The PDK used here is ASAP7 with modified .lib files: the timing, capacitance and power values were changed, while the .lef, .gds and wire RC files are unchanged. All results below are for the modified .lib, and differ from what the original PDK gives.

$ cat src/rtl/attitude_pd_ctrl_pkg.sv
// rtl/attitude_pd_ctrl_pkg.sv - shared constants, axis typedef and saturation helpers (package att_ctrl_pkg)
package att_ctrl_pkg;

    localparam int NUM_AXES = 3;

    // Widths along the datapath
    localparam int ERR_W   = 10;   // saturated error
    localparam int DDIFF_W = 7;    // saturated derivative difference
    localparam int D_W     = 12;   // derivative term
    localparam int SUM_W   = 13;   // speed mixing arithmetic
    localparam int SPD_W   = 11;   // motor speed

    // Saturation limits
    localparam int ERR_MAX   = 511;
    localparam int ERR_MIN   = -512;
    localparam int DDIFF_MAX = 63;
    localparam int DDIFF_MIN = -64;
    localparam int SPD_MAX   = 2047;

    localparam logic [SPD_W-1:0] MIN_RUN_SPEED = 11'd704;
    localparam logic [SPD_W-1:0] CAL_SPEED     = 11'd656;

    typedef enum logic [1:0] {
        AX_PTCH = 2'd0,
        AX_ROLL = 2'd1,
        AX_YAW  = 2'd2
    } axis_e;

    function automatic logic signed [ERR_W-1:0] sat_err(input logic signed [16:0] x);
        if (x > 17'(ERR_MAX))
            return 10'(ERR_MAX);
        else if (x < 17'(ERR_MIN))
            return 10'(ERR_MIN);
        else
            return x[ERR_W-1:0];
    endfunction

    function automatic logic signed [DDIFF_W-1:0] sat_ddiff(input logic signed [10:0] x);
        if (x > 11'(DDIFF_MAX))
            return 7'(DDIFF_MAX);
        else if (x < 11'(DDIFF_MIN))
            return 7'(DDIFF_MIN);
        else
            return x[DDIFF_W-1:0];
    endfunction

    function automatic logic [SPD_W-1:0] sat_spd(input logic signed [SUM_W-1:0] x);
        if (x < 13'sd0)
            return '0;
        else if (x > 13'(SPD_MAX))
            return 11'(SPD_MAX);
        else
            return x[SPD_W-1:0];
    endfunction

endpackage

$ cat src/rtl/attitude_pd_ctrl_if.sv
// rtl/attitude_pd_ctrl_if.sv - attitude sample in / motor speed out bundle
//   master: drives vld, measured/desired attitude, thrst, inertial_cal; receives speeds, out_vld
//   slave : the controller side of the same signals
interface attitude_pd_ctrl_if;
    logic               vld;
    logic signed [15:0] ptch;
    logic signed [15:0] roll;
    logic signed [15:0] yaw;
    logic signed [15:0] d_ptch;
    logic signed [15:0] d_roll;
    logic signed [15:0] d_yaw;
    logic        [8:0]  thrst;
    logic               inertial_cal;
    logic        [10:0] frnt_spd;
    logic        [10:0] bck_spd;
    logic        [10:0] lft_spd;
    logic        [10:0] rght_spd;
    logic               out_vld;

    modport master (
        output vld, ptch, roll, yaw, d_ptch, d_roll, d_yaw, thrst, inertial_cal,
        input  frnt_spd, bck_spd, lft_spd, rght_spd, out_vld
    );

    modport slave (
        input  vld, ptch, roll, yaw, d_ptch, d_roll, d_yaw, thrst, inertial_cal,
        output frnt_spd, bck_spd, lft_spd, rght_spd, out_vld
    );
endinterface

$ cat src/rtl/err_hist_queue.sv
// rtl/err_hist_queue.sv - per-axis error history; returns the sample pushed DEPTH pushes ago, 0 until filled
//   clk, rst_n : clock, async active-low reset (clears contents and fill count)
//   push       : store din this cycle
//   din        : saturated error sample
//   prev_err   : oldest retained sample once DEPTH pushes have occurred, else 0
module err_hist_queue
    import att_ctrl_pkg::*;
#(
    parameter int DEPTH = 12
) (
    input  logic                    clk,
    input  logic                    rst_n,
    input  logic                    push,
    input  logic signed [ERR_W-1:0] din,
    output logic signed [ERR_W-1:0] prev_err
);

    localparam int CNT_W = $clog2(DEPTH + 1);

    logic signed [ERR_W-1:0] mem [DEPTH];
    logic        [CNT_W-1:0] fill;

    always_ff @(posedge clk or negedge rst_n) begin
        if (!rst_n) begin
            fill <= '0;
            for (int i = 0; i < DEPTH; i++)
                mem[i] <= '0;
        end else if (push) begin
            mem[0] <= din;
            for (int i = 1; i < DEPTH; i++)
                mem[i] <= mem[i-1];
            if (fill != CNT_W'(DEPTH))
                fill <= fill + CNT_W'(1);
        end
    end

    // Read happens before this cycle's push lands, so mem[DEPTH-1] is
    // exactly the sample from DEPTH pushes earlier.
    assign prev_err = (fill == CNT_W'(DEPTH)) ? mem[DEPTH-1] : '0;

endmodule

$ cat src/rtl/attitude_pd_ctrl.sv
// rtl/attitude_pd_ctrl.sv - 3-stage PD attitude controller mixing pitch/roll/yaw into four motor speeds
//   clk, rst_n : clock, async active-low reset
//   bus        : attitude_pd_ctrl_if.slave (vld, attitude, desired attitude, thrst, inertial_cal in;
//                frnt/bck/lft/rght_spd, out_vld out)
//   ATT_CTRL_DTERM_EN : when defined, builds the derivative path with one history queue per axis;
//                       otherwise the D terms are zero
module attitude_pd_ctrl
    import att_ctrl_pkg::*;
#(
    parameter int D_QUEUE_DEPTH = 12,
    parameter int DTERM         = 7
) (
    input  logic              clk,
    input  logic              rst_n,
    attitude_pd_ctrl_if.slave bus
);

    if (DTERM < 0 || DTERM > 31) begin : g_bad_dterm
        $error("DTERM must fit in 5 unsigned bits");
    end
    if (D_QUEUE_DEPTH < 1) begin : g_bad_depth
        $error("D_QUEUE_DEPTH must be at least 1");
    end

    logic signed [15:0] meas [NUM_AXES];
    logic signed [15:0] des  [NUM_AXES];

    assign meas[AX_PTCH] = bus.ptch;
    assign meas[AX_ROLL] = bus.roll;
    assign meas[AX_YAW]  = bus.yaw;
    assign des[AX_PTCH]  = bus.d_ptch;
    assign des[AX_ROLL]  = bus.d_roll;
    assign des[AX_YAW]   = bus.d_yaw;

    // Stage 1: saturated error
    logic                    s1_vld;
    logic [8:0]              s1_thrst;
    logic signed [ERR_W-1:0] s1_err [NUM_AXES];

    always_ff @(posedge clk or negedge rst_n) begin
        if (!rst_n) begin
            s1_vld   <= 1'b0;
            s1_thrst <= '0;
            for (int a = 0; a < NUM_AXES; a++)
                s1_err[a] <= '0;
        end else begin
            s1_vld <= bus.vld;
            if (bus.vld) begin
                s1_thrst <= bus.thrst;
                for (int a = 0; a < NUM_AXES; a++)
                    s1_err[a] <= sat_err(17'(meas[a]) - 17'(des[a]));
            end
        end
    end

    // P term: 0.625 * err via two arithmetic shifts
    logic signed [ERR_W-1:0] p_term [NUM_AXES];
    logic signed [D_W-1:0]   d_term [NUM_AXES];

    always_comb begin
        for (int a = 0; a < NUM_AXES; a++)
            p_term[a] = (s1_err[a] >>> 1) + (s1_err[a] >>> 3);
    end

`ifdef ATT_CTRL_DTERM_EN
    localparam logic signed [D_W-1:0] D_GAIN = D_W'(DTERM);

    for (genvar a = 0; a < NUM_AXES; a++) begin : g_dpath
        logic signed [ERR_W-1:0]   prev_err;
        logic signed [DDIFF_W-1:0] d_diff;

        err_hist_queue #(
            .DEPTH (D_QUEUE_DEPTH)
        ) u_hist (
            .clk      (clk),
            .rst_n    (rst_n),
            .push     (s1_vld),
            .din      (s1_err[a]),
            .prev_err (prev_err)
        );

        assign d_diff    = sat_ddiff(11'(s1_err[a]) - 11'(prev_err));
        assign d_term[a] = D_W'(d_diff) * D_GAIN;
    end
`else
    for (genvar a = 0; a < NUM_AXES; a++) begin : g_no_dpath
        assign d_term[a] = '0;
    end
`endif

    // Stage 2: P and D terms
    logic                    s2_vld;
    logic [8:0]              s2_thrst;
    logic signed [ERR_W-1:0] s2_p [NUM_AXES];
    logic signed [D_W-1:0]   s2_d [NUM_AXES];

    always_ff @(posedge clk or negedge rst_n) begin
        if (!rst_n) begin
            s2_vld   <= 1'b0;
            s2_thrst <= '0;
            for (int a = 0; a < NUM_AXES; a++) begin
                s2_p[a] <= '0;
                s2_d[a] <= '0;
            end
        end else begin
            s2_vld <= s1_vld;
            if (s1_vld) begin
                s2_thrst <= s1_thrst;
                for (int a = 0; a < NUM_AXES; a++) begin
                    s2_p[a] <= p_term[a];
                    s2_d[a] <= d_term[a];
                end
            end
        end
    end

    // Stage 3: motor mixing
    logic signed [SUM_W-1:0] base;
    logic signed [SUM_W-1:0] pd [NUM_AXES];
    logic signed [SUM_W-1:0] frnt_sum, bck_sum, lft_sum, rght_sum;

    always_comb begin
        for (int a = 0; a < NUM_AXES; a++)
            pd[a] = SUM_W'(s2_p[a]) + SUM_W'(s2_d[a]);
        base     = SUM_W'(MIN_RUN_SPEED) + SUM_W'(s2_thrst);
        frnt_sum = base - pd[AX_PTCH] - pd[AX_YAW];
        bck_sum  = base + pd[AX_PTCH] - pd[AX_YAW];
        lft_sum  = base - pd[AX_ROLL] + pd[AX_YAW];
        rght_sum = base + pd[AX_ROLL] + pd[AX_YAW];
    end

    logic [SPD_W-1:0] frnt_q, bck_q, lft_q, rght_q;
    logic             out_vld_q;

    // Calibration overrides the outputs only; results still drain from stage 2.
    always_ff @(posedge clk or negedge rst_n) begin
        if (!rst_n) begin
            frnt_q    <= '0;
            bck_q     <= '0;
            lft_q     <= '0;
            rght_q    <= '0;
            out_vld_q <= 1'b0;
        end else if (bus.inertial_cal) begin
            frnt_q    <= CAL_SPEED;
            bck_q     <= CAL_SPEED;
            lft_q     <= CAL_SPEED;
            rght_q    <= CAL_SPEED;
            out_vld_q <= 1'b0;
        end else if (s2_vld) begin
            frnt_q    <= sat_spd(frnt_sum);
            bck_q     <= sat_spd(bck_sum);
            lft_q     <= sat_spd(lft_sum);
            rght_q    <= sat_spd(rght_sum);
            out_vld_q <= 1'b1;
        end else begin
            out_vld_q <= 1'b0;
        end
    end

    assign bus.frnt_spd = frnt_q;
    assign bus.bck_spd  = bck_q;
    assign bus.lft_spd  = lft_q;
    assign bus.rght_spd = rght_q;
    assign bus.out_vld  = out_vld_q;

endmodule

$ cat src/flat_wrapper.sv
// flat-port wrapper written by rule: the top's interface ports become plain ports
module attitude_pd_ctrl_flat import att_ctrl_pkg::*;
#(
    parameter int D_QUEUE_DEPTH = 12,
    parameter int DTERM         = 7
)
  (clk, rst_n, bus_vld, bus_ptch, bus_roll, bus_yaw, bus_d_ptch, bus_d_roll, bus_d_yaw, bus_thrst, bus_inertial_cal, bus_frnt_spd, bus_bck_spd, bus_lft_spd, bus_rght_spd, bus_out_vld);
  attitude_pd_ctrl_if bus_i ();
  input  logic clk;
  input  logic rst_n;
  input wire logic [$bits(bus_i.vld)-1:0] bus_vld;
  input wire logic [$bits(bus_i.ptch)-1:0] bus_ptch;
  input wire logic [$bits(bus_i.roll)-1:0] bus_roll;
  input wire logic [$bits(bus_i.yaw)-1:0] bus_yaw;
  input wire logic [$bits(bus_i.d_ptch)-1:0] bus_d_ptch;
  input wire logic [$bits(bus_i.d_roll)-1:0] bus_d_roll;
  input wire logic [$bits(bus_i.d_yaw)-1:0] bus_d_yaw;
  input wire logic [$bits(bus_i.thrst)-1:0] bus_thrst;
  input wire logic [$bits(bus_i.inertial_cal)-1:0] bus_inertial_cal;
  output wire logic [$bits(bus_i.frnt_spd)-1:0] bus_frnt_spd;
  output wire logic [$bits(bus_i.bck_spd)-1:0] bus_bck_spd;
  output wire logic [$bits(bus_i.lft_spd)-1:0] bus_lft_spd;
  output wire logic [$bits(bus_i.rght_spd)-1:0] bus_rght_spd;
  output wire logic [$bits(bus_i.out_vld)-1:0] bus_out_vld;
  assign bus_i.vld = bus_vld;
  assign bus_i.ptch = bus_ptch;
  assign bus_i.roll = bus_roll;
  assign bus_i.yaw = bus_yaw;
  assign bus_i.d_ptch = bus_d_ptch;
  assign bus_i.d_roll = bus_d_roll;
  assign bus_i.d_yaw = bus_d_yaw;
  assign bus_i.thrst = bus_thrst;
  assign bus_i.inertial_cal = bus_inertial_cal;
  assign bus_frnt_spd = bus_i.frnt_spd;
  assign bus_bck_spd = bus_i.bck_spd;
  assign bus_lft_spd = bus_i.lft_spd;
  assign bus_rght_spd = bus_i.rght_spd;
  assign bus_out_vld = bus_i.out_vld;
  attitude_pd_ctrl #(.D_QUEUE_DEPTH(D_QUEUE_DEPTH), .DTERM(DTERM)) u_core (.clk(clk), .rst_n(rst_n), .bus(bus_i));
endmodule
$ cat config.mk
export PLATFORM = asap7
export DESIGN_NAME = attitude_pd_ctrl_flat
export DESIGN_NICKNAME = d
export VERILOG_FILES = /design/src/rtl/attitude_pd_ctrl_pkg.sv /design/src/rtl/attitude_pd_ctrl_if.sv /design/src/rtl/err_hist_queue.sv /design/src/rtl/attitude_pd_ctrl.sv /design/src/flat_wrapper.sv
export SDC_FILE = /design/constraint.sdc
export NUM_CORES = 1
export LEC_CHECK = 0
export ABC_AREA = 0
export BC_NLDM_LIB_FILES = /design/modified/asap7sc7p5t_AO_RVT_FF_nldm_211120.lib /design/modified/asap7sc7p5t_INVBUF_RVT_FF_nldm_220122.lib /design/modified/asap7sc7p5t_OA_RVT_FF_nldm_211120.lib /design/modified/asap7sc7p5t_SIMPLE_RVT_FF_nldm_211120.lib /design/modified/asap7sc7p5t_SEQ_RVT_FF_nldm_220123.lib
export BUFFER_PORTS_ARGS = -buffer_cell BUFx2_ASAP7_75t_R
export CAP_MARGIN = 0
export CORE_ASPECT_RATIO = 1.25
export CORE_MARGIN = 1.2
export CORE_UTILIZATION = 30
export CORNER = BC
export CTS_BUF_LIST = BUFx16f_ASAP7_75t_R
export DETAILED_ROUTE_END_ITERATION = 8
export PLACE_DENSITY = 0.48
export SLEW_MARGIN = 20
export SYNTH_ARGS = -nofsm -noshare
export SYNTH_HDL_FRONTEND = slang
export SYNTH_HIERARCHICAL = 1
export SYNTH_MINIMUM_KEEP_SIZE = 0
export SYNTH_SLANG_ARGS = --single-unit
$ cat constraint.sdc
# times in ps, capacitances in fF
create_clock -name clk -period 910 [get_ports clk]
set_clock_uncertainty 10 [all_clocks]
set_input_delay 182 -clock clk [delete_from_list [all_inputs] [get_ports clk]]
set_output_delay 182 -clock clk [all_outputs]
set_load 0.5 [all_outputs]
$ cat asap7_excerpts/config.mk
# From asap7/config.mk (excerpt)
# The design's config.mk overrides what is set with ?=.
export DONT_USE_CELLS          = *x1p*_ASAP7* *xp*_ASAP7*
export DONT_USE_CELLS          += SDF* ICG*
export IO_PLACER_H             ?= M4
export IO_PLACER_V             ?= M5
export PLACE_DENSITY ?= 0.60
export MIN_ROUTING_LAYER       ?= M2
export MIN_CLK_ROUTING_LAYER   ?= M4
export MAX_ROUTING_LAYER       ?= M7
$ cat asap7_excerpts/tech.lef
# From asap7/lef/asap7_tech_1x_201209.lef (excerpt)
LAYER M2
  TYPE ROUTING ;
  DIRECTION HORIZONTAL ;
  WIDTH 0.018 ;
  PITCH 0.045 0.036 ;
END M2
LAYER M3
  TYPE ROUTING ;
  DIRECTION VERTICAL ;
  PITCH 0.036 ;
  WIDTH 0.018 ;
END M3
LAYER M4
  TYPE ROUTING ;
  DIRECTION HORIZONTAL ;
  PITCH 0.048 ;
  WIDTH 0.024 ;
END M4
LAYER M5
  TYPE ROUTING ;
  DIRECTION VERTICAL ;
  PITCH 0.048 ;
  WIDTH 0.024 ;
END M5
LAYER M6
  TYPE ROUTING ;
  DIRECTION HORIZONTAL ;
  PITCH 0.064 ;
  WIDTH 0.032 ;
END M6
LAYER M7
  TYPE ROUTING ;
  DIRECTION VERTICAL ;
  PITCH 0.064 ;
  WIDTH 0.032 ;
  TYPE ROUTING ;
  DIRECTION VERTICAL ;
END M7
# From asap7/lef/asap7sc7p5t_28_R_1x_220121a.lef (excerpt)
SITE asap7sc7p5t
  CLASS CORE ;
  SIZE 0.054 BY 0.270 ;
END asap7sc7p5t
$ cat asap7_excerpts/setRC.tcl
# From asap7/setRC.tcl (excerpt)
# Resistance in kohm and capacitance in fF, per um of wire. Final timing uses extracted values instead.
set_layer_rc -layer M2 -resistance 4.62311E-02 -capacitance 1.84542E-01
set_layer_rc -layer M3 -resistance 3.63251E-02 -capacitance 1.53955E-01
set_layer_rc -layer M4 -resistance 2.03083E-02 -capacitance 1.89434E-01
set_layer_rc -layer M5 -resistance 1.93005E-02 -capacitance 1.71593E-01
set_layer_rc -layer M6 -resistance 1.18619E-02 -capacitance 1.76146E-01
set_layer_rc -layer M7 -resistance 1.25311E-02 -capacitance 1.47030E-01
set_wire_rc -signal -resistance 3.23151E-02 -capacitance 1.73323E-01
set_wire_rc -clock -resistance 5.13971E-02 -capacitance 1.44549E-01
$ cat asap7_excerpts/modified/cells.lib
/* modified .lib (not the original values) */
/* Excerpt of the modified library that the flow read. It holds, for a selection of cell families,
   the type with the most instances after synthesis (run 1). It also covers part of the worst setup
   path after synthesis (run 1). Some of that path's arcs have their delay table, with only the
   index points near the path's slews and loads. Of an arc's conditions, only those that set its
   delay on the path are kept. The other tables are samples, cut to their first index points. Units
   and nominal conditions, the same in each file, are given once. Other cells, attributes and tables
   are omitted. */
/* /design/modified/asap7sc7p5t_AO_RVT_FF_nldm_211120.lib (modified) */
library (asap7sc7p5t_AO_RVT_FF_nldm_211120) {
  delay_model : table_lookup;
  capacitive_load_unit (1,ff);
  leakage_power_unit : "1pW";
  time_unit : "1ps";
  voltage_unit : "1V";
  nom_voltage : 0.77;
  lu_table_template (delay_template_7x7_x1) {
    variable_1 : input_net_transition;
    variable_2 : total_output_net_capacitance;
  }
  cell (AO21x1_ASAP7_75t_R) {
    area : 0.08748;
    leakage_power () {
      value : 67.2524;
    }
    pin (Y) {
      direction : output;
      function : "(A1 * A2) + (B)";
    }
    pin (A1) {
      direction : input;
      capacitance : 0.79361;
      rise_capacitance : 0.79361;
      fall_capacitance : 0.782844;
    }
    pin (A2) {
      direction : input;
      capacitance : 0.811741;
      rise_capacitance : 0.811741;
      fall_capacitance : 0.811521;
    }
    pin (B) {
      direction : input;
      capacitance : 0.812113;
      rise_capacitance : 0.802327;
      fall_capacitance : 0.812113;
    }
  }
  cell (AO32x1_ASAP7_75t_R) {
    area : 0.11664;
    pin (Y) {
      direction : output;
      function : "(A1 * A2 * A3) + (B1 * B2)";
      timing () {
        related_pin : "B1";
        timing_sense : positive_unate;
        timing_type : combinational;
        when : "(A1 * A2 * !A3 * B2)";
        cell_fall (delay_template_7x7_x1) {
          index_1 ("5, 10, 20");
          index_2 ("0.72, 1.44, 2.88");
          values ( \
            "23.2915, 26.0686, 30.7587", \
            "24.7788, 27.5858, 32.2546", \
            "28.3048, 31.1085, 35.7867" \
          );
        }
      }
    }
    pin (A1) {
      direction : input;
      capacitance : 0.711594;
      rise_capacitance : 0.705322;
      fall_capacitance : 0.711594;
    }
    pin (A2) {
      direction : input;
      capacitance : 0.601263;
      rise_capacitance : 0.601263;
      fall_capacitance : 0.596977;
    }
    pin (A3) {
      direction : input;
      capacitance : 0.662333;
      rise_capacitance : 0.662333;
      fall_capacitance : 0.657705;
    }
    pin (B1) {
      direction : input;
      capacitance : 0.621964;
      rise_capacitance : 0.621004;
      fall_capacitance : 0.621964;
    }
    pin (B2) {
      direction : input;
      capacitance : 0.567154;
      rise_capacitance : 0.567154;
      fall_capacitance : 0.560582;
    }
  }
}
/* /design/modified/asap7sc7p5t_INVBUF_RVT_FF_nldm_220122.lib (modified) */
library (asap7sc7p5t_INVBUF_RVT_FF_nldm_211120) {
  lu_table_template (delay_template_7x7_x1) {
    variable_1 : input_net_transition;
    variable_2 : total_output_net_capacitance;
  }
  cell (BUFx2_ASAP7_75t_R) {
    area : 0.0729;
    leakage_power () {
      value : 89.588;
    }
    pin (Y) {
      direction : output;
      function : "A";
      timing () {
        related_pin : "A";
        timing_sense : positive_unate;
        timing_type : combinational;
        cell_rise (delay_template_7x7_x1) {
          index_1 ("5, 10, 20");
          index_2 ("1.44, 2.88, 5.76");
          values ( \
            "21.6878, 25.5964, 32.5273", \
            "24.2937, 28.1924, 35.1275", \
            "28.912, 32.7863, 39.7038" \
          );
        }
      }
    }
    pin (A) {
      direction : input;
      capacitance : 0.605894;
      rise_capacitance : 0.605894;
      fall_capacitance : 0.605541;
    }
  }
  cell (INVx1_ASAP7_75t_R) {
    area : 0.04374;
    leakage_power () {
      value : 32.9424;
    }
    pin (Y) {
      direction : output;
      function : "!A";
      timing () {
        related_pin : "A";
        timing_sense : negative_unate;
        timing_type : combinational;
        cell_rise (delay_template_7x7_x1) {
          index_1 ("40, 80, 160");
          index_2 ("2.88, 5.76, 11.52");
          values ( \
            "28.3017, 40.4034, 60.5625", \
            "38.0965, 54.3884, 78.7954", \
            "51.5575, 73.7875, 106.388" \
          );
        }
      }
    }
    pin (A) {
      direction : input;
      capacitance : 0.793111;
      rise_capacitance : 0.793066;
      fall_capacitance : 0.793111;
    }
  }
}
/* /design/modified/asap7sc7p5t_OA_RVT_FF_nldm_211120.lib (modified) */
library (asap7sc7p5t_OA_RVT_FF_nldm_211120) {
  lu_table_template (delay_template_7x7_x1) {
    variable_1 : input_net_transition;
    variable_2 : total_output_net_capacitance;
  }
  cell (OA211x2_ASAP7_75t_R) {
    area : 0.11664;
    pin (Y) {
      direction : output;
      function : "(A1 * B * C) + (A2 * B * C)";
      timing () {
        related_pin : "B";
        timing_sense : positive_unate;
        timing_type : combinational;
        when : "(A1 * A2 * C)";
        cell_fall (delay_template_7x7_x1) {
          index_1 ("10, 20, 40");
          index_2 ("1.44, 2.88, 5.76");
          values ( \
            "36.1155, 39.94, 46.0362", \
            "40.2753, 44.1053, 50.2039", \
            "49.5323, 53.3193, 59.4106" \
          );
        }
      }
    }
    pin (A1) {
      direction : input;
      capacitance : 0.568224;
      rise_capacitance : 0.563471;
      fall_capacitance : 0.568224;
    }
    pin (A2) {
      direction : input;
      capacitance : 0.59894;
      rise_capacitance : 0.59857;
      fall_capacitance : 0.59894;
    }
    pin (B) {
      direction : input;
      capacitance : 0.458868;
      rise_capacitance : 0.458868;
      fall_capacitance : 0.451806;
    }
    pin (C) {
      direction : input;
      capacitance : 0.469624;
      rise_capacitance : 0.469624;
      fall_capacitance : 0.461099;
    }
  }
  cell (OA21x2_ASAP7_75t_R) {
    area : 0.10206;
    leakage_power () {
      value : 69.8519;
    }
    pin (Y) {
      direction : output;
      function : "(A1 * B) + (A2 * B)";
    }
    pin (A1) {
      direction : input;
      capacitance : 0.649275;
      rise_capacitance : 0.640626;
      fall_capacitance : 0.649275;
    }
    pin (A2) {
      direction : input;
      capacitance : 0.680915;
      rise_capacitance : 0.680915;
      fall_capacitance : 0.680842;
    }
    pin (B) {
      direction : input;
      capacitance : 0.668137;
      rise_capacitance : 0.668137;
      fall_capacitance : 0.660715;
    }
  }
}
/* /design/modified/asap7sc7p5t_SIMPLE_RVT_FF_nldm_211120.lib (modified) */
library (asap7sc7p5t_SIMPLE_RVT_FF_nldm_250407) {
  lu_table_template (delay_template_7x7) {
    variable_1 : input_net_transition;
    variable_2 : total_output_net_capacitance;
  }
  power_lut_template (power_template_7x7) {
    variable_1 : input_transition_time;
    variable_2 : total_output_net_capacitance;
  }
  cell (AND2x2_ASAP7_75t_R) {
    area : 0.08748;
    cell_leakage_power : 94.1312;
    leakage_power () {
      value : 94.1312;
    }
    pin (Y) {
      direction : output;
      function : "(A * B)";
    }
    pin (A) {
      direction : input;
      capacitance : 0.610769;
      rise_capacitance : 0.610769;
      fall_capacitance : 0.598575;
    }
    pin (B) {
      direction : input;
      capacitance : 0.623172;
      rise_capacitance : 0.62223;
      fall_capacitance : 0.623172;
    }
  }
  cell (AND2x4_ASAP7_75t_R) {
    area : 0.1458;
    pin (Y) {
      direction : output;
      function : "(A * B)";
      timing () {
        related_pin : "B";
        timing_sense : positive_unate;
        timing_type : combinational;
        cell_fall (delay_template_7x7) {
          index_1 ("40, 80");
          index_2 ("2.88, 5.76");
          values ( \
            "39.9814, 44.0727", \
            "51.4946, 55.9031" \
          );
        }
      }
    }
    pin (A) {
      direction : input;
      capacitance : 1.21855;
      rise_capacitance : 1.21855;
      fall_capacitance : 1.19413;
    }
    pin (B) {
      direction : input;
      capacitance : 1.17428;
      rise_capacitance : 1.1722;
      fall_capacitance : 1.17428;
    }
  }
  cell (FAx1_ASAP7_75t_R) {
    area : 0.20412;
    cell_leakage_power : 82.8951;
    leakage_power () {
      value : 82.8951;
    }
    pin (CON) {
      direction : output;
      function : "(!A * !B) + (!A * !CI) + (!B * !CI)";
      internal_power () {
        related_pin : "CI";
        rise_power (power_template_7x7) {
          index_1 ("5, 10, 20");
          index_2 ("0.72, 1.44");
          values ( \
            "0.473589, 0.47685", \
            "0.466619, 0.471734", \
            "0.455653, 0.463113" \
          );
        }
      }
    }
    pin (SN) {
      direction : output;
      function : "(A * B * !CI) + (A * !B * CI) + (!A * B * CI) + (!A * !B * !CI)";
    }
    pin (A) {
      direction : input;
      capacitance : 2.5541;
      rise_capacitance : 2.5541;
      fall_capacitance : 2.55175;
    }
    pin (B) {
      direction : input;
      capacitance : 2.80247;
      rise_capacitance : 2.79839;
      fall_capacitance : 2.80247;
    }
    pin (CI) {
      direction : input;
      capacitance : 2.06411;
      rise_capacitance : 2.0613;
      fall_capacitance : 2.06411;
    }
  }
  cell (MAJx2_ASAP7_75t_R) {
    area : 0.13122;
    pin (Y) {
      direction : output;
      function : "(A * B) + (A * C) + (B * C)";
      timing () {
        related_pin : "C";
        timing_sense : positive_unate;
        timing_type : combinational;
        when : "(!A * B)";
        cell_fall (delay_template_7x7) {
          index_1 ("5, 10, 20");
          index_2 ("1.44, 2.88, 5.76, 11.52");
          values ( \
            "27.2702, 30.8333, 36.708, 46.9672", \
            "29.1658, 32.7257, 38.6084, 48.8755", \
            "32.5851, 36.1375, 42.0234, 52.295" \
          );
        }
      }
    }
    pin (A) {
      direction : input;
      capacitance : 0.825111;
      rise_capacitance : 0.825111;
      fall_capacitance : 0.824729;
    }
    pin (B) {
      direction : input;
      capacitance : 1.56337;
      rise_capacitance : 1.54956;
      fall_capacitance : 1.56337;
    }
    pin (C) {
      direction : input;
      capacitance : 1.34632;
      rise_capacitance : 1.34314;
      fall_capacitance : 1.34632;
    }
  }
  cell (NAND2x1_ASAP7_75t_R) {
    area : 0.08748;
    cell_leakage_power : 40.1625;
    leakage_power () {
      value : 40.1625;
    }
    pin (Y) {
      direction : output;
      function : "(!A) + (!B)";
      timing () {
        related_pin : "A";
        timing_sense : negative_unate;
        timing_type : combinational;
        cell_rise (delay_template_7x7) {
          index_1 ("5, 10, 20");
          index_2 ("0.72, 1.44");
          values ( \
            "7.057, 8.87905", \
            "8.54852, 10.3815", \
            "11.1878, 13.3687" \
          );
        }
      }
    }
    pin (A) {
      direction : input;
      capacitance : 1.23004;
      rise_capacitance : 1.23004;
      fall_capacitance : 1.19165;
    }
    pin (B) {
      direction : input;
      capacitance : 1.23183;
      rise_capacitance : 1.22999;
      fall_capacitance : 1.23183;
    }
  }
  cell (NOR2x1_ASAP7_75t_R) {
    area : 0.08748;
    cell_leakage_power : 29.8174;
    leakage_power () {
      value : 29.8174;
    }
    pin (Y) {
      direction : output;
      function : "(!A * !B)";
      timing () {
        related_pin : "A";
        timing_sense : negative_unate;
        timing_type : combinational;
        cell_rise (delay_template_7x7) {
          index_1 ("5, 10");
          index_2 ("0.72, 1.44");
          values ( \
            "9.19834, 11.7593", \
            "10.8506, 13.4933" \
          );
        }
      }
    }
    pin (A) {
      direction : input;
      capacitance : 0.980496;
      rise_capacitance : 0.947475;
      fall_capacitance : 0.980496;
    }
    pin (B) {
      direction : input;
      capacitance : 0.993771;
      rise_capacitance : 0.993771;
      fall_capacitance : 0.992007;
    }
  }
  cell (OR2x2_ASAP7_75t_R) {
    area : 0.08748;
    cell_leakage_power : 92.9151;
    leakage_power () {
      value : 92.9151;
    }
    pin (Y) {
      direction : output;
      function : "(A) + (B)";
    }
    pin (A) {
      direction : input;
      capacitance : 0.522448;
      rise_capacitance : 0.510975;
      fall_capacitance : 0.522448;
    }
    pin (B) {
      direction : input;
      capacitance : 0.520558;
      rise_capacitance : 0.520558;
      fall_capacitance : 0.520039;
    }
  }
  cell (OR4x2_ASAP7_75t_R) {
    area : 0.11664;
    pin (Y) {
      direction : output;
      function : "(A) + (B) + (C) + (D)";
      timing () {
        related_pin : "D";
        timing_sense : positive_unate;
        timing_type : combinational;
        cell_fall (delay_template_7x7) {
          index_1 ("20, 40");
          index_2 ("2.88, 5.76");
          values ( \
            "65.3912, 74.6205", \
            "70.0255, 79.2637" \
          );
        }
      }
    }
    pin (A) {
      direction : input;
      capacitance : 0.597827;
      rise_capacitance : 0.597827;
      fall_capacitance : 0.596783;
    }
    pin (B) {
      direction : input;
      capacitance : 0.558713;
      rise_capacitance : 0.548068;
      fall_capacitance : 0.558713;
    }
    pin (C) {
      direction : input;
      capacitance : 0.556632;
      rise_capacitance : 0.545533;
      fall_capacitance : 0.556632;
    }
    pin (D) {
      direction : input;
      capacitance : 0.573041;
      rise_capacitance : 0.560572;
      fall_capacitance : 0.573041;
    }
  }
  cell (TIEHIx1_ASAP7_75t_R) {
    area : 0.04374;
    cell_leakage_power : 0.761064;
    leakage_power () {
      value : 0.761064;
    }
    pin (H) {
      direction : output;
      function : "1";
    }
  }
  cell (XNOR2x2_ASAP7_75t_R) {
    area : 0.16038;
    cell_leakage_power : 109.599;
    leakage_power () {
      value : 109.599;
    }
    pin (Y) {
      direction : output;
      function : "(A * B) + (!A * !B)";
      timing () {
        related_pin : "A";
        timing_sense : non_unate;
        timing_type : combinational;
        cell_rise (delay_template_7x7) {
          index_1 ("5, 10");
          index_2 ("1.44, 2.88");
          values ( \
            "22.1868, 24.6129", \
            "23.423, 25.8549" \
          );
        }
      }
      internal_power () {
        related_pin : "B";
        rise_power (power_template_7x7) {
          index_1 ("5, 10");
          index_2 ("1.44, 2.88, 5.76");
          values ( \
            "1.24282, 1.26244, 1.27908", \
            "1.23095, 1.24939, 1.26705" \
          );
        }
      }
    }
    pin (A) {
      direction : input;
      capacitance : 1.04977;
      rise_capacitance : 1.04356;
      fall_capacitance : 1.04977;
    }
    pin (B) {
      direction : input;
      capacitance : 0.98391;
      rise_capacitance : 0.98391;
      fall_capacitance : 0.89067;
    }
  }
}
/* /design/modified/asap7sc7p5t_SEQ_RVT_FF_nldm_220123.lib (modified) */
library (asap7sc7p5t_SEQ_RVT_FF_nldm_220123) {
  lu_table_template (delay_template_7x7) {
    variable_1 : input_net_transition;
    variable_2 : total_output_net_capacitance;
  }
  power_lut_template (passive_power_template_7x1) {
    variable_1 : input_transition_time;
  }
  cell (DFFASRHQNx1_ASAP7_75t_R) {
    area : 0.37908;
    leakage_power () {
      value : 125.843;
    }
    pin (QN) {
      direction : output;
      function : "IQN";
      timing () {
        related_pin : "CLK";
        timing_sense : non_unate;
        timing_type : rising_edge;
        cell_fall (delay_template_7x7) {
          index_1 ("5, 10");
          index_2 ("2.88, 5.76");
          values ( \
            "76.6808, 92.4794", \
            "79.203, 94.9968" \
          );
        }
      }
    }
    pin (CLK) {
      direction : input;
      capacitance : 0.442774;
      rise_capacitance : 0.442774;
      fall_capacitance : 0.442603;
      internal_power () {
        when : "(!D * !RESETN * !SETN * !QN)";
        rise_power (passive_power_template_7x1) {
          index_1 ("5, 10");
          values ( \
            "0.40809, 0.402185" \
          );
        }
      }
    }
    pin (D) {
      direction : input;
      capacitance : 0.548618;
      rise_capacitance : 0.548618;
      fall_capacitance : 0.54605;
    }
    pin (RESETN) {
      direction : input;
      capacitance : 0.70656;
      rise_capacitance : 0.70656;
      fall_capacitance : 0.704267;
    }
    pin (SETN) {
      direction : input;
      capacitance : 1.02472;
      rise_capacitance : 1.02266;
      fall_capacitance : 1.02472;
    }
    ff (IQN,IQNN) {
      clear : "!SETN";
      clocked_on : "CLK";
      next_state : "!D";
      preset : "!RESETN";
    }
  }
}
# results with the modified .lib
# ---- Word-level counts from Yosys, hierarchy flattened
# Index checks and enable logic that the tools add are counted.
# Widths: inputs -> output; s select.
dict set report word_totals {
  elab_cells 69
  reg_bits 125
  output_inout_bits 45
  ram_bits 0
  latchBits 0
  memories 0
  romBits 0
}
dict set report op_classes {
  n_reduce_logical 1
  n_lt_le_gt_ge 14
  multipliers 0
  div_mod_pow 0
  shifts 0
  addsub 15
  eq_ne 0
  bitwise 0
  muxes 24
}
# cell n
set op_table {}
lappend op_table {{$mux 11} 16}
lappend op_table {{$mux 10} 6}
lappend op_table {{$gt 13x12->1 const B} 4}
lappend op_table {{$lt 13x1->1 const B} 4}
lappend op_table {{$gt 17x10->1 const B} 3}
lappend op_table {{$lt 17x10->1 const B} 3}
lappend op_table {{$sub 16x16->17} 3}
lappend op_table {{$add 9x7->10} 3}
lappend op_table {{$add 12x10->13} 2}
lappend op_table {{$add 13x10->13} 2}
lappend op_table {{$sub 12x10->13} 2}
lappend op_table {{$sub 13x10->13} 2}
lappend op_table {{$add 10x9->11 const A} 1}
lappend op_table {{$mux 1} 2}
lappend op_table {{$reduce_bool 2->1} 1}

# ---- Longest topological paths before layout
# Gate-level depths: netlist (run 1).
dict set report logic_depth {
  word_depth 8
  mapped_depth 16
}

# ---- Worst setup path after synthesis (run 1)
# Ideal clock, no wire load.
dict set report synth_path {
  kind {flip-flop to flip-flop}
  from {register u_core/s2_p[1] (netlist bit)}
  to {register u_core.rght_q[0], in the netlist u_core/bus.rght_spd[0]}
  period_less_slack_ps 752.5
  n_path_buf 1
  stages_incl_launch_ff 15
  arrival_ps 732.6
  required_ps 890.1
  setup_time_ps 9.9
  slack_ps 157.5
  path_cell_list {DFFASRHQNx1 INVx1 FAx1 OR2x2 BUFx2 FAx1 INVx1 MAJx2 OAI22x1 OA211x2 MAJx2 MAJx2 OR4x2 AND2x4 AO32x1}
}
dict set report synth_between {
  elab_chain_len 6
  word_cells_on_any_way 7
}
# element line
set synth_lines {}
lappend synth_lines {{start, declared} attitude_pd_ctrl.sv:94} ;# logic signed [ERR_W-1:0] s2_p [NUM_AXES];
lappend synth_lines {{start signal, assigned by index} attitude_pd_ctrl.sv:110} ;# s2_p[a] <= p_term[a];
lappend synth_lines {{$add 13x10->13 (*)} attitude_pd_ctrl.sv:129} ;# rght_sum = base + pd[AX_ROLL] + pd[AX_YAW];
lappend synth_lines {{$gt 13x12->1} attitude_pd_ctrl_pkg.sv:50} ;# else if (x > 13'(SPD_MAX))
lappend synth_lines {{$mux 11} attitude_pd_ctrl_pkg.sv:50}
lappend synth_lines {{$mux 11 (*)} attitude_pd_ctrl_pkg.sv:48} ;# if (x < 13'sd0)
lappend synth_lines {{$mux 11 (*)} attitude_pd_ctrl.sv:149} ;# end else if (s2_vld) begin
lappend synth_lines {{$mux 11 (*)} attitude_pd_ctrl.sv:143} ;# end else if (bus.inertial_cal) begin
lappend synth_lines {{end signal, assigned} attitude_pd_ctrl.sv:153} ;# rght_q <= sat_spd(rght_sum);
lappend synth_lines {{end, declared} attitude_pd_ctrl.sv:132} ;# logic [SPD_W-1:0] frnt_q, bck_q, lft_q, rght_q;
# Mark *: on every way between the ends. The rest lies on a longest branch, timed or not. The select of a mux whose other input is x is not followed.
# A chain may end at the register's enable or synchronous reset.

# ---- Worst setup path after layout (run 1)
dict set report layout_path {
  from {register u_core/s2_p[1] (netlist bit)}
  to {register u_core.lft_q[9], in the netlist u_core/bus.lft_spd[9]}
}
dict set report layout_between {
  elab_chain_len 6
  word_cells_on_any_way 7
}
# element line
set layout_lines {}
lappend layout_lines {{$add 13x10->13 (*)} attitude_pd_ctrl.sv:128} ;# lft_sum = base - pd[AX_ROLL] + pd[AX_YAW];
lappend layout_lines {{$gt 13x12->1} attitude_pd_ctrl_pkg.sv:50}
lappend layout_lines {{$mux 11} attitude_pd_ctrl_pkg.sv:50}
lappend layout_lines {{$mux 11 (*)} attitude_pd_ctrl_pkg.sv:48}
lappend layout_lines {{$mux 11 (*)} attitude_pd_ctrl.sv:149}
lappend layout_lines {{$mux 11 (*)} attitude_pd_ctrl.sv:143}
lappend layout_lines {{end signal, assigned} attitude_pd_ctrl.sv:152} ;# lft_q <= sat_spd(lft_sum);
lappend layout_lines {{end, declared} attitude_pd_ctrl.sv:132}
# Marks and branches as above.

# ---- The excerpt's cells in the synthesized netlist (run 1)
# cell_type n area_um2
set synth_cell_usage {}
lappend synth_cell_usage {INVx1 207 9.054}
lappend synth_cell_usage {DFFASRHQNx1 122 46.248}
lappend synth_cell_usage {NAND2x1 112 9.798}
lappend synth_cell_usage {AO21x1 108 9.448}
lappend synth_cell_usage {XNOR2x2 96 15.396}
lappend synth_cell_usage {AND2x2 75 6.561}
lappend synth_cell_usage {FAx1 64 13.064}
lappend synth_cell_usage {MAJx2 55 7.217}
lappend synth_cell_usage {OA21x2 48 4.899}
lappend synth_cell_usage {NOR2x1 37 3.237}
lappend synth_cell_usage {BUFx2 37 2.697}
lappend synth_cell_usage {OA211x2 36 4.199}
lappend synth_cell_usage {OR2x2 32 2.799}
lappend synth_cell_usage {AO32x1 20 2.333}
lappend synth_cell_usage {AND2x4 2 0.292}
lappend synth_cell_usage {OR4x2 1 0.117}
lappend synth_cell_usage {TIEHIx1 1 0.044}
lappend synth_cell_usage {{types not in the excerpt (32)} 296 39.847}
lappend synth_cell_usage {{all cells} 1349 177.249}

# ---- Worst setup path after synthesis (run 1), arc by arc
# Ideal clock, no wire load.
dict set report synth_launch {
  kind {flip-flop to flip-flop}
  launch_clk_at_ps 0.0
}
# cell_type pins edge_in_out in_slew_ps load_fF arc_delay_ps
set synth_path_arcs {}
lappend synth_path_arcs {DFFASRHQNx1 {CLK -> QN} {rise -> fall} 0.0 5.63 89.3}
lappend synth_path_arcs {INVx1 {A -> Y} {fall -> rise} 65.4 9.22 63.0}
lappend synth_path_arcs {FAx1 {B -> SN} {rise -> rise} 87.2 4.30 125.8}
lappend synth_path_arcs {OR2x2 {A -> Y} {rise -> rise} 124.9 0.61 55.2}
lappend synth_path_arcs {BUFx2 {A -> Y} {rise -> rise} 15.7 2.85 30.8}
lappend synth_path_arcs {FAx1 {CI -> CON} {rise -> fall} 19.9 0.79 21.9}
lappend synth_path_arcs {INVx1 {A -> Y} {fall -> rise} 62.4 2.89 33.8}
lappend synth_path_arcs {MAJx2 {A -> Y} {rise -> rise} 41.8 2.08 37.3}
lappend synth_path_arcs {OAI22x1 {A2 -> Y} {rise -> fall} 17.7 0.45 12.3}
lappend synth_path_arcs {OA211x2 {B -> Y} {fall -> fall} 15.8 2.40 41.1}
lappend synth_path_arcs {MAJx2 {C -> Y} {fall -> fall} 19.5 1.35 32.2}
lappend synth_path_arcs {MAJx2 {C -> Y} {fall -> fall} 15.6 8.54 45.5}
lappend synth_path_arcs {OR4x2 {D -> Y} {fall -> fall} 38.5 5.35 77.6}
lappend synth_path_arcs {AND2x4 {B -> Y} {fall -> fall} 41.5 3.20 40.9}
lappend synth_path_arcs {AO32x1 {B1 -> Y} {fall -> fall} 15.5 0.55 26.0}
dict set report synth_capture {
  arrival_ps 732.6
  required_ps 890.1
  slack_ps 157.5
}

# results with the modified .lib
==> results of run 1 <==
-- how the worst max path moves through the flow --
stage,slack [ps],to,start
floorplan,158,u_core/bus.rght_spd[0],u_core/s2_p[1]
CTS,107,u_core/bus.lft_spd[9],u_core/s2_p[1]
global placement,121,u_core/bus.lft_spd[9],u_core/s2_p[1]
detailed placement,114,u_core/bus.lft_spd[9],u_core/s2_p[1]
global route,83,u_core/bus.lft_spd[9],u_core/s2_p[1]
finish,112,u_core/bus.lft_spd[9],u_core/s2_p[1]
-- routing by layer --
layer	wire, um	share of wire
M6	0	0
M2	1590	0.41
M7	0	0
M5	94	0.024
M3	1930	0.50
M4	234	0.061
-- registers in the layout, indices dropped and copies added, names as in the netlist --
name and flops:
u_core/bus.bck_spd 11, u_core/bus.frnt_spd 11, u_core/bus.lft_spd 11, u_core/bus.out_vld 1, u_core/bus.rght_spd 11, u_core/s1_err 27
u_core/s1_thrst 9, u_core/s1_vld 1, u_core/s2_p 30, u_core/s2_thrst 9, u_core/s2_vld 1
-- report_power, final --
group / switching [W] / leakage, nW / internal (W)
clock: 0.000103 / 7.75 / 0.000299
combinational: 0.000710 / 76.3 / 0.000840
sequential: 0.0000643 / 9.50 / 0.000312
-- cells by family (layout without fill, tap and decap cells) --
kind of cell / after synthesis / count (layout)
buffers and inverters: 259 / 409
adders and majority gates: 119 / 119
xor gates and xnor gates: 130 / 130
DFF: 122 / 122
other: 1 / 122
AOI/OAI and AO/OA: 362 / 362
and+or+nand+nor: 356 / 356
-- layout make-up --
cell class,instances,area (sq um),share of cell area
clock buffer,22,7.06,0.0345
clock inverter,10,0.612,0.00299
inverter,208,9.16,0.0447
multi-input combinational,967,117,0.574
sequential,122,46.2,0.226
tap,200,5.83,0.0285
tie,122,5.34,0.0261
timing repair buffer,169,13.1,0.0639
-- placed cells by master, fill, tap and decap left out, types with 6 or more instances in the layout --
| master | synthesis | layout |
|---|---|---|
| INVx1 | 207 | 208 |
| BUFx2 | 37 | 153 |
| DFFASRHQNx1 | 122 | 122 |
| TIEHIx1 | 1 | 122 |
| NAND2x1 | 112 | 112 |
| AO21x1 | 108 | 108 |
| XNOR2x2 | 96 | 96 |
| AND2x2 | 75 | 75 |
| FAx1 | 64 | 64 |
| MAJx2 | 55 | 55 |
| OA21x2 | 48 | 48 |
| NOR2x1 | 37 | 37 |
| AND3x1 | 37 | 37 |
| OA211x2 | 36 | 36 |
| XOR2x2 | 34 | 34 |
| AOI21x1 | 33 | 33 |
| OR2x2 | 32 | 32 |
| BUFx16f | 0 | 24 |
| AO22x1 | 21 | 21 |
| AO32x1 | 20 | 20 |
| OR3x1 | 20 | 20 |
| AO31x2 | 17 | 17 |
| AO221x1 | 16 | 16 |
| AOI211x1 | 12 | 12 |
| BUFx3 | 5 | 12 |
| OAI21x1 | 10 | 10 |
| AND4x1 | 10 | 10 |
| AOI22x1 | 10 | 10 |
| AO21x2 | 8 | 8 |
| INVx2 | 0 | 6 |
| AO211x2 | 6 | 6 |
| OA22x2 | 6 | 6 |
-- stage by stage --
step	hold slack (ps)	total power, W	area, sq um	worst slack (ps)
final	51.1	0.00233	205	112
after global routing	53.4	0.00241	205	83.0
after CTS	53.3	0.00234	204	107
after detailed placement	54.0	0.00194	196	114
after global placement	53.2	0.00193	196	121
after floorplan	51.1	0.00175	183	158
==> results.json, run 1 <==
{
  "synth-simple-area-share": 0.184,
  "share_of_yosys_cell_area_claimed_by_the_top_area_cell_type": 0.261,
  "dp_cells": 1786,
  "antenna-diode-count": 0,
  "min_delay_path_depth": 1,
  "synth_xor_area_frac": 0.118,
  "ir_worst_vdd_uv": 4670,
  "grt_pass1_wl_um": 6000,
  "minimum_setup_slack_among_reg_to_reg_paths_ps": 112,
  "post-route-period-util": 0.877,
  "postCtsResizedCells": 0,
  "path_clk_slew_ps": 15,
  "remaining_drc_errors": 0,
  "cts_setup_buffers": 0,
  "cpLargestDelayFamily": "adder cells",
  "vias_per_cell": 6.79,
  "timing.final.hold_violations": 0,
  "cp_num_buf_inv": 3,
  "clk_root_buffer_cell": "BUFx16f",
  "outcome": "complete, no violations",
  "rsz_0062_raised_after_global_routing": "no",
  "detailroute.via_count": 12400,
  "clkLatencyLatePin_ps": 83,
  "cp-start-kind": "flop",
  "cpMaxStageDelayCell": "FAx1",
  "syn_to_final_growth_pct": 15.5,
  "hold_path_end": "u_core/s2_thrst[8]",
  "path_class": "flop to flop",
  "coreArea_sq_um": 585,
  "reg2regPathDepth": 14,
  "main_combinational_cell_family_by_area_after_synthesis": "compound AO/OA/AOI/OAI gates",
  "final_layout_size_suffix_gt1_frac": 0.389,
  "grt_pass1_vias": 11500,
  "grt_residual_overflow": 0,
  "grtUsageTotal": 0.0648,
  "post_synth_instance_area_sq_um": 177,
  "numCtsBuffers": 17,
  "fp.dieArea_sq_um": 714,
  "detailedPlacementHpwl_um": 3240,
  "yosysSeqAreaShare": 0.261,
  "fmax_mhz": 1250,
  "m2_usage": 0.148,
  "gp_congestion": 0.550,
  "setup_viol": 0,
  "timing.final.max_slew_violations": 0,
  "initial_utilization": 0.303,
  "area_contributors_post_synth": "DFFASRHQNx1 (26%), XNOR2x2 (8.7%), FAx1 (7.4%), NAND2x1 (5.5%), AO21x1 (5.3%)",
  "wirelength_um": 3850,
  "yosys.cell_types.count": 49,
  "critical_path.endpoint_type": "flop",
  "floorplan.io_pins": 154,
  "crit_path_max_incr_delay_ps": 135,
  "timing.rr.end": "u_core/bus.lft_spd[9]",
  "global_route.peak_usage_layer": "M2",
  "number_of_warnings_issued_by_yosys": 33,
  "post_synth_inst_count": 1349,
  "worst-endpoint-arrival_ps": 845,
  "synth_area_per_cell_sq_um": 0.131,
  "tritoncts_num_sinks": 122,
  "use_m4": 0.0175,
  "row_count": 100,
  "post_synthesis_async_set_or_reset_flop_share": 1.00,
  "fillerInstances": 2869,
  "synth_compound_area_frac": 0.246,
  "layout.nets": 1780,
  "clock_path_buffers": 2,
  "drt_first_iter_violations": 229,
  "setup_tns_ps": 0,
  "cts_tree": "built",
  "leakagePower_nw": 93.5,
  "worstPathRequired_ps": 957,
  "worstPathMaxFanout": 11,
  "firstDrtPassIters": 4,
  "synth_area_leader_cell": "DFFASRHQNx1",
  "synth.ff_latch_count": 122,
  "worst-slew-pin-transition_ps": 243,
  "post-synth-top-count-cell": "INVx1",
  "max_slew_margin": 0.240,
  "port-buffer-count": 153,
  "yosys.area_share.adder": 0.114,
  "hp-class": "flop to flop",
  "grt_start_max_net_pins": 81,
  "final_util": 0.350,
  "cp.depth": 14,
  "ys_dominant_reg_cell": "DFFASRHQNx1",
  "ys_top_cells_by_count": "INVx1 (207), DFFASRHQNx1 (122), NAND2x1 (112)",
  "worstPathCellList": "INVx1 > FAx1 > FAx1 > INVx1 > FAx1 > INVx1 > MAJx2 > AO221x1 > NAND2x1 > MAJx2 > AO211x2 > OR3x1 > OA211x2 > AOI21x1",
  "power_density_nw_per_um2": 11400,
  "post-route-min-period_ps": 798,
  "count_of_placed_standard_cells_in_the_final_layout_fillers_left_out": 1820,
  "cap_violations": 0,
  "avgRoutedWirePerCell_um": 2.11,
  "cts_hold_repair.buffers": 0,
  "die_x_um": 24.1,
  "detail-route-antenna-nets": 0,
  "die_height_um": 29.6,
  "htreeDepth": 4,
  "grt_util_m3": 0.135,
  "crit-reg2reg-launch": "u_core/s2_p[1]",
  "min_from": "u_core/s1_thrst[8]"
}
Power figures use the tool's default switching activity.
==> run 2, diff against run 1 <==
--- a/config.mk
+++ b/config.mk
@@ -16,4 +16,5 @@
 export CTS_BUF_LIST = BUFx16f_ASAP7_75t_R
 export DETAILED_ROUTE_END_ITERATION = 8
+export GPL_TIMING_DRIVEN = 0
 export PLACE_DENSITY = 0.48
 export SLEW_MARGIN = 20
==> constraint.sdc (replaced) <==
# times in ps, capacitances in fF
create_clock -name clk -period 910 [get_ports clk]
set_clock_uncertainty 10 [all_clocks]
set_input_delay 91 -clock clk [delete_from_list [all_inputs] [get_ports clk]]
set_output_delay 91 -clock clk [all_outputs]
set_load 0.5 [all_outputs]
# results with the modified .lib
==> run 2 against run 1 <==
Sequential cell count unchanged. Combinational power about the same. Register-to-register slack got worse by 19 ps. Sequential share of layout area decreased by 0.24 points. Maximum frequency decreased by 2.3%. Clock power decreased by 13%. Worst hold slack got worse by 41 ps. Critical path depth unchanged. Critical path type unchanged. Critical endpoint is now u_core/bus.rght_spd[5].
==> results.json, run 2 (same netlist as run 1, synthesis figures left out) <==
{
  "clkLatencyLatePin_ps": 85,
  "largest_register": "u_core/s2_p",
  "firstDrtPassIters": 4,
  "postLayoutCellArea_sq_um": 207,
  "reg2regPathDepth": 14,
  "final_layout_size_suffix_gt1_frac": 0.400,
  "clock_path_buffers": 2,
  "fmax_mhz": 1220,
  "detailedPlacementHpwl_um": 3380,
  "path_clk_slew_ps": 15,
  "avgRoutedWirePerCell_um": 2.10,
  "tritoncts_num_sinks": 122,
  "hp-class": "input port to flop",
  "fp.dieArea_sq_um": 714,
  "placement.setup.worst_slack_ps": 94.0,
  "crit_start": "u_core/s2_p[1]",
  "die_height_um": 29.6,
  "numCtsBuffers": 17,
  "timing.final.max_slew_violations": 0,
  "worst-endpoint-arrival_ps": 882,
  "largest_register_ffs": 30,
  "post_dp_cell_area_sq_um": 200,
  "grt_pass1_vias": 11600,
  "ir_worst_vdd_uv": 4600,
  "path_class": "flop to flop",
  "min_delay_path_depth": 2,
  "min_from": "bus_thrst[5]",
  "syn_to_final_growth_pct": 16.8,
  "row_count": 100,
  "grt_residual_overflow": 0,
  "port-buffer-count": 149,
  "grt_pass1_wl_um": 6110,
  "hold_slack_ps": 10.2,
  "max_slew_margin": 0.389,
  "gp_congestion": 0.537,
  "setup_tns_ps": 0,
  "power_density_nw_per_um2": 11000,
  "worstPathRequired_ps": 974,
  "crit-reg2reg-launch": "u_core/s2_p[1]",
  "initial_utilization": 0.303,
  "post-route-period-util": 0.898,
  "worst-slew-pin-transition_ps": 195,
  "minimum_setup_slack_among_reg_to_reg_paths_ps": 93,
  "timing.rr.end": "u_core/bus.rght_spd[5]",
  "drt_first_iter_violations": 217,
  "coreArea_sq_um": 585,
  "mostFrequentLayoutCell": "INVx1",
  "post-route-min-period_ps": 817,
  "critical_path.endpoint_type": "flop",
  "antenna-diode-count": 0,
  "most_frequent_cells_in_the_layout": "INVx1 (211), BUFx2 (188), DFFASRHQNx1 (122), TIEHIx1 (122), NAND2x1 (112)",
  "clk_root_buffer_cell": "BUFx16f",
  "detail-route-antenna-nets": 0,
  "remaining_drc_errors": 0,
  "layout.nets": 1817,
  "wirelength_um": 3890,
  "leakagePower_nw": 95.1,
  "fillerInstances": 2915,
  "detailroute.via_count": 12300,
  "postCtsResizedCells": 0,
  "vias_per_cell": 6.60,
  "worstPathMaxFanout": 10,
  "cts_tree": "built",
  "grtUsageTotal": 0.0662,
  "cap_violations": 0,
  "outcome": "complete, no violations",
  "die_x_um": 24.1,
  "htreeDepth": 4,
  "largest_registers": "u_core/s2_p (30), u_core/s1_err (27)",
  "cp-start-kind": "flop",
  "rsz_0062_raised_after_global_routing": "no",
  "grt_start_max_net_pins": 47,
  "cts_setup_buffers": 0,
  "floorplan.io_pins": 154,
  "post-route-worst-setup-slack_ps": 92.9,
  "setup_viol": 0,
  "timing.final.hold_violations": 0,
  "hold_path_end": "u_core/s1_thrst[5]"
}
==> run 2: cell types whose count changed in the layout (fill, tap and decap cells not counted), sizes merged <==
cell,delta
BUF,+33
INV,+3
==> run 2: report_power, final <==
| part | internal (W) | leakage, nW | switching, W | total [W] |
|---|---|---|---|---|
| clock | 0.000248 | 6.49 | 0.0000993 | 0.000347 |
| sequential | 0.000312 | 9.50 | 0.0000617 | 0.000374 |
| combinational | 0.000841 | 79.1 | 0.000713 | 0.00155 |
==> run 2: cell type report <==
type | count | area, sq um | share of cell area
well taps | 200 | 5.83 | 0.0282
flip-flops and latches | 122 | 46.2 | 0.223
repair buffers | 155 | 12.1 | 0.0584
multi-input cells | 967 | 117 | 0.567
inverters | 208 | 9.14 | 0.0442
plain buffers | 51 | 4.36 | 0.0211
tie cells | 122 | 5.34 | 0.0258
clock buffers | 18 | 5.77 | 0.0279
clock inverters | 13 | 0.773 | 0.00373
==> run 2: critical path, stage by stage (launching register included) <==
cell and delay [ps]:
DFFASRHQNx1 98, INVx1 68, FAx1 142, OR2x2 60, BUFx2 35, FAx1 25, INVx1 36, MAJx2 40
OAI22x1 14, OA211x2 42, MAJx2 33, MAJx2 47, OR4x2 81, AND2x4 43, AO32x1 28
==> run 2: repair_timing <==
action / CTS / global route
hold buffers: 3 / 0
endpoints found under the hold margin: 2 / 0
setup endpoints to repair: 0 / 0
==> run 2: per-stage QoR <==
step           utilization  instances  power [W]
2_1_floorplan            -       1470    0.00175
3_3_place_gp         0.341       1819    0.00194
3_5_place_dp         0.342       1822    0.00194
4_1_cts              0.354       1856    0.00229
5_1_grt              0.354       1856    0.00236
6_report             0.354       1856    0.00227
==> run 2: worst max path at each step <==
| stage | end | slack (ps) | depth (start not counted) |
|---|---|---|---|
| after global placement | u_core/bus.rght_spd[0] | 98 | 14 |
| after detailed placement | u_core/bus.rght_spd[5] | 94 | 14 |
| after global routing | u_core/bus.rght_spd[1] | 67 | 14 |
| after CTS | u_core/bus.rght_spd[5] | 87 | 14 |
| final | u_core/bus.rght_spd[5] | 93 | 14 |
| after floorplan | u_core/bus.rght_spd[0] | 158 | 14 |
==> run 2: metal layers <==
layer | share of wire | global-route usage | wire length, um | vias to the layer above
M5 | 0.023 | 0.0135 | 88 | 0
M3 | 0.52 | 0.145 | 2030 | 422
M6 | 0 | 0 | 0 | 0
M1 | - | - | - | 4876
M7 | 0 | 0 | 0 | -
M2 | 0.40 | 0.145 | 1560 | 6882
M4 | 0.055 | 0.0169 | 214 | 74
==> run 3, diff against run 2 <==
--- a/config.mk
+++ b/config.mk
@@ -8,5 +8,5 @@
 export ABC_AREA = 0
 export BC_NLDM_LIB_FILES = /design/modified/asap7sc7p5t_AO_RVT_FF_nldm_211120.lib /design/modified/asap7sc7p5t_INVBUF_RVT_FF_nldm_220122.lib /design/modified/asap7sc7p5t_OA_RVT_FF_nldm_211120.lib /design/modified/asap7sc7p5t_SIMPLE_RVT_FF_nldm_211120.lib /design/modified/asap7sc7p5t_SEQ_RVT_FF_nldm_220123.lib
-export BUFFER_PORTS_ARGS = -buffer_cell BUFx2_ASAP7_75t_R
+export BUFFER_PORTS_ARGS = -buffer_cell BUFx4_ASAP7_75t_R
 export CAP_MARGIN = 0
 export CORE_ASPECT_RATIO = 1.25
@@ -15,4 +15,5 @@
 export CORNER = BC
 export CTS_BUF_LIST = BUFx16f_ASAP7_75t_R
+export CTS_CLUSTER_SIZE = 8
 export DETAILED_ROUTE_END_ITERATION = 8
 export GPL_TIMING_DRIVEN = 0
==> constraint.sdc (replaced) <==
# times in ps, capacitances in fF
create_clock -name clk -period 910 [get_ports clk]
set_clock_uncertainty 10 [all_clocks]
set_input_delay 182 -clock clk [delete_from_list [all_inputs] [get_ports clk]]
set_output_delay 182 -clock clk [all_outputs]
set_load 0.5 [all_outputs]
# results with the modified .lib
==> run 3 against run 2 <==
Worst setup slack worse by 2.2 ps. Critical path type unchanged. Maximum frequency fell by 0.27%. Clock power up 3%. Highest routed layer unchanged.
==> results.json, run 3 (same netlist as run 1, synthesis figures left out) <==
{
  "floorplan.io_pins": 154,
  "grt_pass1_wl_um": 6140,
  "cp_num_buf_inv": 3,
  "cp-start-kind": "flop",
  "postCtsResizedCells": 0,
  "post-route-period-util": 0.900,
  "drt_first_iter_violations": 286,
  "syn_to_final_growth_pct": 19.1,
  "net-switching-power_w": 0.000869,
  "detailedPlacementHpwl_um": 3390,
  "worst-slew-pin-transition_ps": 195,
  "detailroute.via_count": 12200,
  "setup_tns_ps": 0,
  "reg2regPathDepth": 14,
  "rsz_0062_raised_after_global_routing": "no",
  "row_count": 100,
  "vias_per_cell": 6.60,
  "cpLargestDelayFamily": "adder cells",
  "cap_violations": 0,
  "grt_pass1_vias": 11500,
  "worstPathRequired_ps": 974,
  "largest_register_ffs": 30,
  "outcome": "complete, no violations",
  "most_frequent_cells_in_the_layout": "INVx1 (211), BUFx4 (148), DFFASRHQNx1 (122), TIEHIx1 (122), NAND2x1 (112)",
  "post-route-min-period_ps": 819,
  "cellInternalPower_w": 0.00144,
  "mostFrequentLayoutCell": "INVx1",
  "path_clk_slew_ps": 15,
  "crit_path_max_incr_delay_ps": 141,
  "max_slew_margin": 0.392,
  "detail-route-antenna-nets": 0,
  "critPathMostFrequentCell": "MAJx2",
  "combined_flip_flop_and_latch_cell_area_sq_um": 46.2,
  "largest_register": "u_core/s2_p",
  "cts_hold_repair.buffers": 0,
  "share_clk_of_total_power": 0.155,
  "leakagePower_nw": 100,
  "die_height_um": 29.6,
  "critical_path.endpoint_type": "flop",
  "path_class": "flop to flop",
  "hold_path_end": "u_core/bus.frnt_spd[7]",
  "fp.dieArea_sq_um": 714,
  "timing.rr.end": "u_core/bus.rght_spd[1]",
  "avgRoutedWirePerCell_um": 2.11,
  "wirelength_um": 3910,
  "clock_path_buffers": 2,
  "hold_slack_ps": 53.4,
  "cpMaxStageDelayCell": "FAx1",
  "worstPathMaxFanout": 10,
  "combPwrFrac": 0.683,
  "layout.nets": 1813,
  "die_x_um": 24.1,
  "min_delay_path_depth": 1,
  "tritoncts_num_sinks": 122,
  "numCtsBuffers": 17,
  "hp-class": "flop to flop",
  "fmax_mhz": 1220,
  "setup_viol": 0,
  "timing.final.max_slew_violations": 0,
  "min_from": "u_core/bus.frnt_spd[7]",
  "antenna-diode-count": 0,
  "remaining_drc_errors": 0,
  "ir_worst_vdd_uv": 4460,
  "power_w": 0.00231,
  "power_density_nw_per_um2": 10900,
  "grt_start_max_net_pins": 46,
  "worst-endpoint-arrival_ps": 883,
  "cts_tree": "built",
  "cts_setup_buffers": 0,
  "coreArea_sq_um": 585,
  "worstPathCellList": "INVx1 > FAx1 > OR2x2 > BUFx2 > FAx1 > INVx1 > MAJx2 > OAI22x1 > OA211x2 > MAJx2 > MAJx2 > OR4x2 > AND2x4 > AO32x1",
  "seq_power_share": 0.162,
  "final_layout_size_suffix_gt1_frac": 0.399,
  "cp.depth": 14,
  "grtUsageTotal": 0.0667,
  "clk_root_buffer_cell": "BUFx16f",
  "minimum_setup_slack_among_reg_to_reg_paths_ps": 91,
  "gp_congestion": 0.532,
  "fillerInstances": 2944,
  "crit-reg2reg-launch": "u_core/s2_p[1]",
  "port-buffer-count": 149,
  "multiInputGateArea_sq_um": 117,
  "largest_registers": "u_core/s2_p (30), u_core/s1_err (27)",
  "timing.final.hold_violations": 0,
  "clkLatencyLatePin_ps": 84,
  "grt_residual_overflow": 0,
  "firstDrtPassIters": 4,
  "p_sw_frac": 0.376,
  "initial_utilization": 0.303,
  "htreeDepth": 4
}
==> run 3: cell count changes in the layout (fill, tap and decap cells not counted), sizes merged <==
cell	delta
BUF	-3
==> run 3: layout make-up <==
type | instances | area share
Multi-Input combinational cell | 967 | 0.557
Sequential cell | 122 | 0.219
Timing Repair Buffer | 151 | 0.0752
Inverter | 208 | 0.0433
Clock buffer | 19 | 0.0289
Tap cell | 200 | 0.0276
Tie cell | 122 | 0.0253
Buffer | 51 | 0.0207
Clock inverter | 13 | 0.00345
==> run 3: power groups by stage <==
stage               Combinational, W  Sequential, W  Clock (W)
finish                       0.00158       0.000373   0.000359
global route                 0.00165       0.000377   0.000371
CTS                          0.00159       0.000374   0.000364
detailed placement           0.00159       0.000380          0
global placement             0.00158       0.000381          0
floorplan                    0.00137       0.000373          0
==> run 3: layer usage <==
layer	routed length, um	GRT usage	vias to the layer above
M1	-	-	4868
M2	1550	0.146	6895
M3	2040	0.143	383
M4	217	0.0179	75
M5	98	0.0159	0
M6	0	0	0
M7	0	0	-
==> run 3: worst max path at each step <==
stage / start / end / slack (ps)
final: u_core/s2_p[1] / u_core/bus.rght_spd[1] / 91
after global routing: u_core/s2_p[1] / u_core/bus.rght_spd[1] / 74
after CTS: u_core/s2_p[1] / u_core/bus.rght_spd[0] / 89
after detailed placement: u_core/s2_p[1] / u_core/bus.rght_spd[0] / 94
after global placement: u_core/s2_p[1] / u_core/bus.rght_spd[0] / 98
after floorplan: u_core/s2_p[1] / u_core/bus.rght_spd[0] / 158
==> run 3: stage by stage <==
stage,worst slack [ps],cell area (sq um),utilization,instances
after floorplan,158,183,-,1470
after global placement,98.0,204,0.348,1819
after detailed placement,94.4,204,0.349,1821
after CTS,89.1,211,0.361,1853
after global routing,73.9,211,0.361,1853
final,90.7,211,0.361,1853
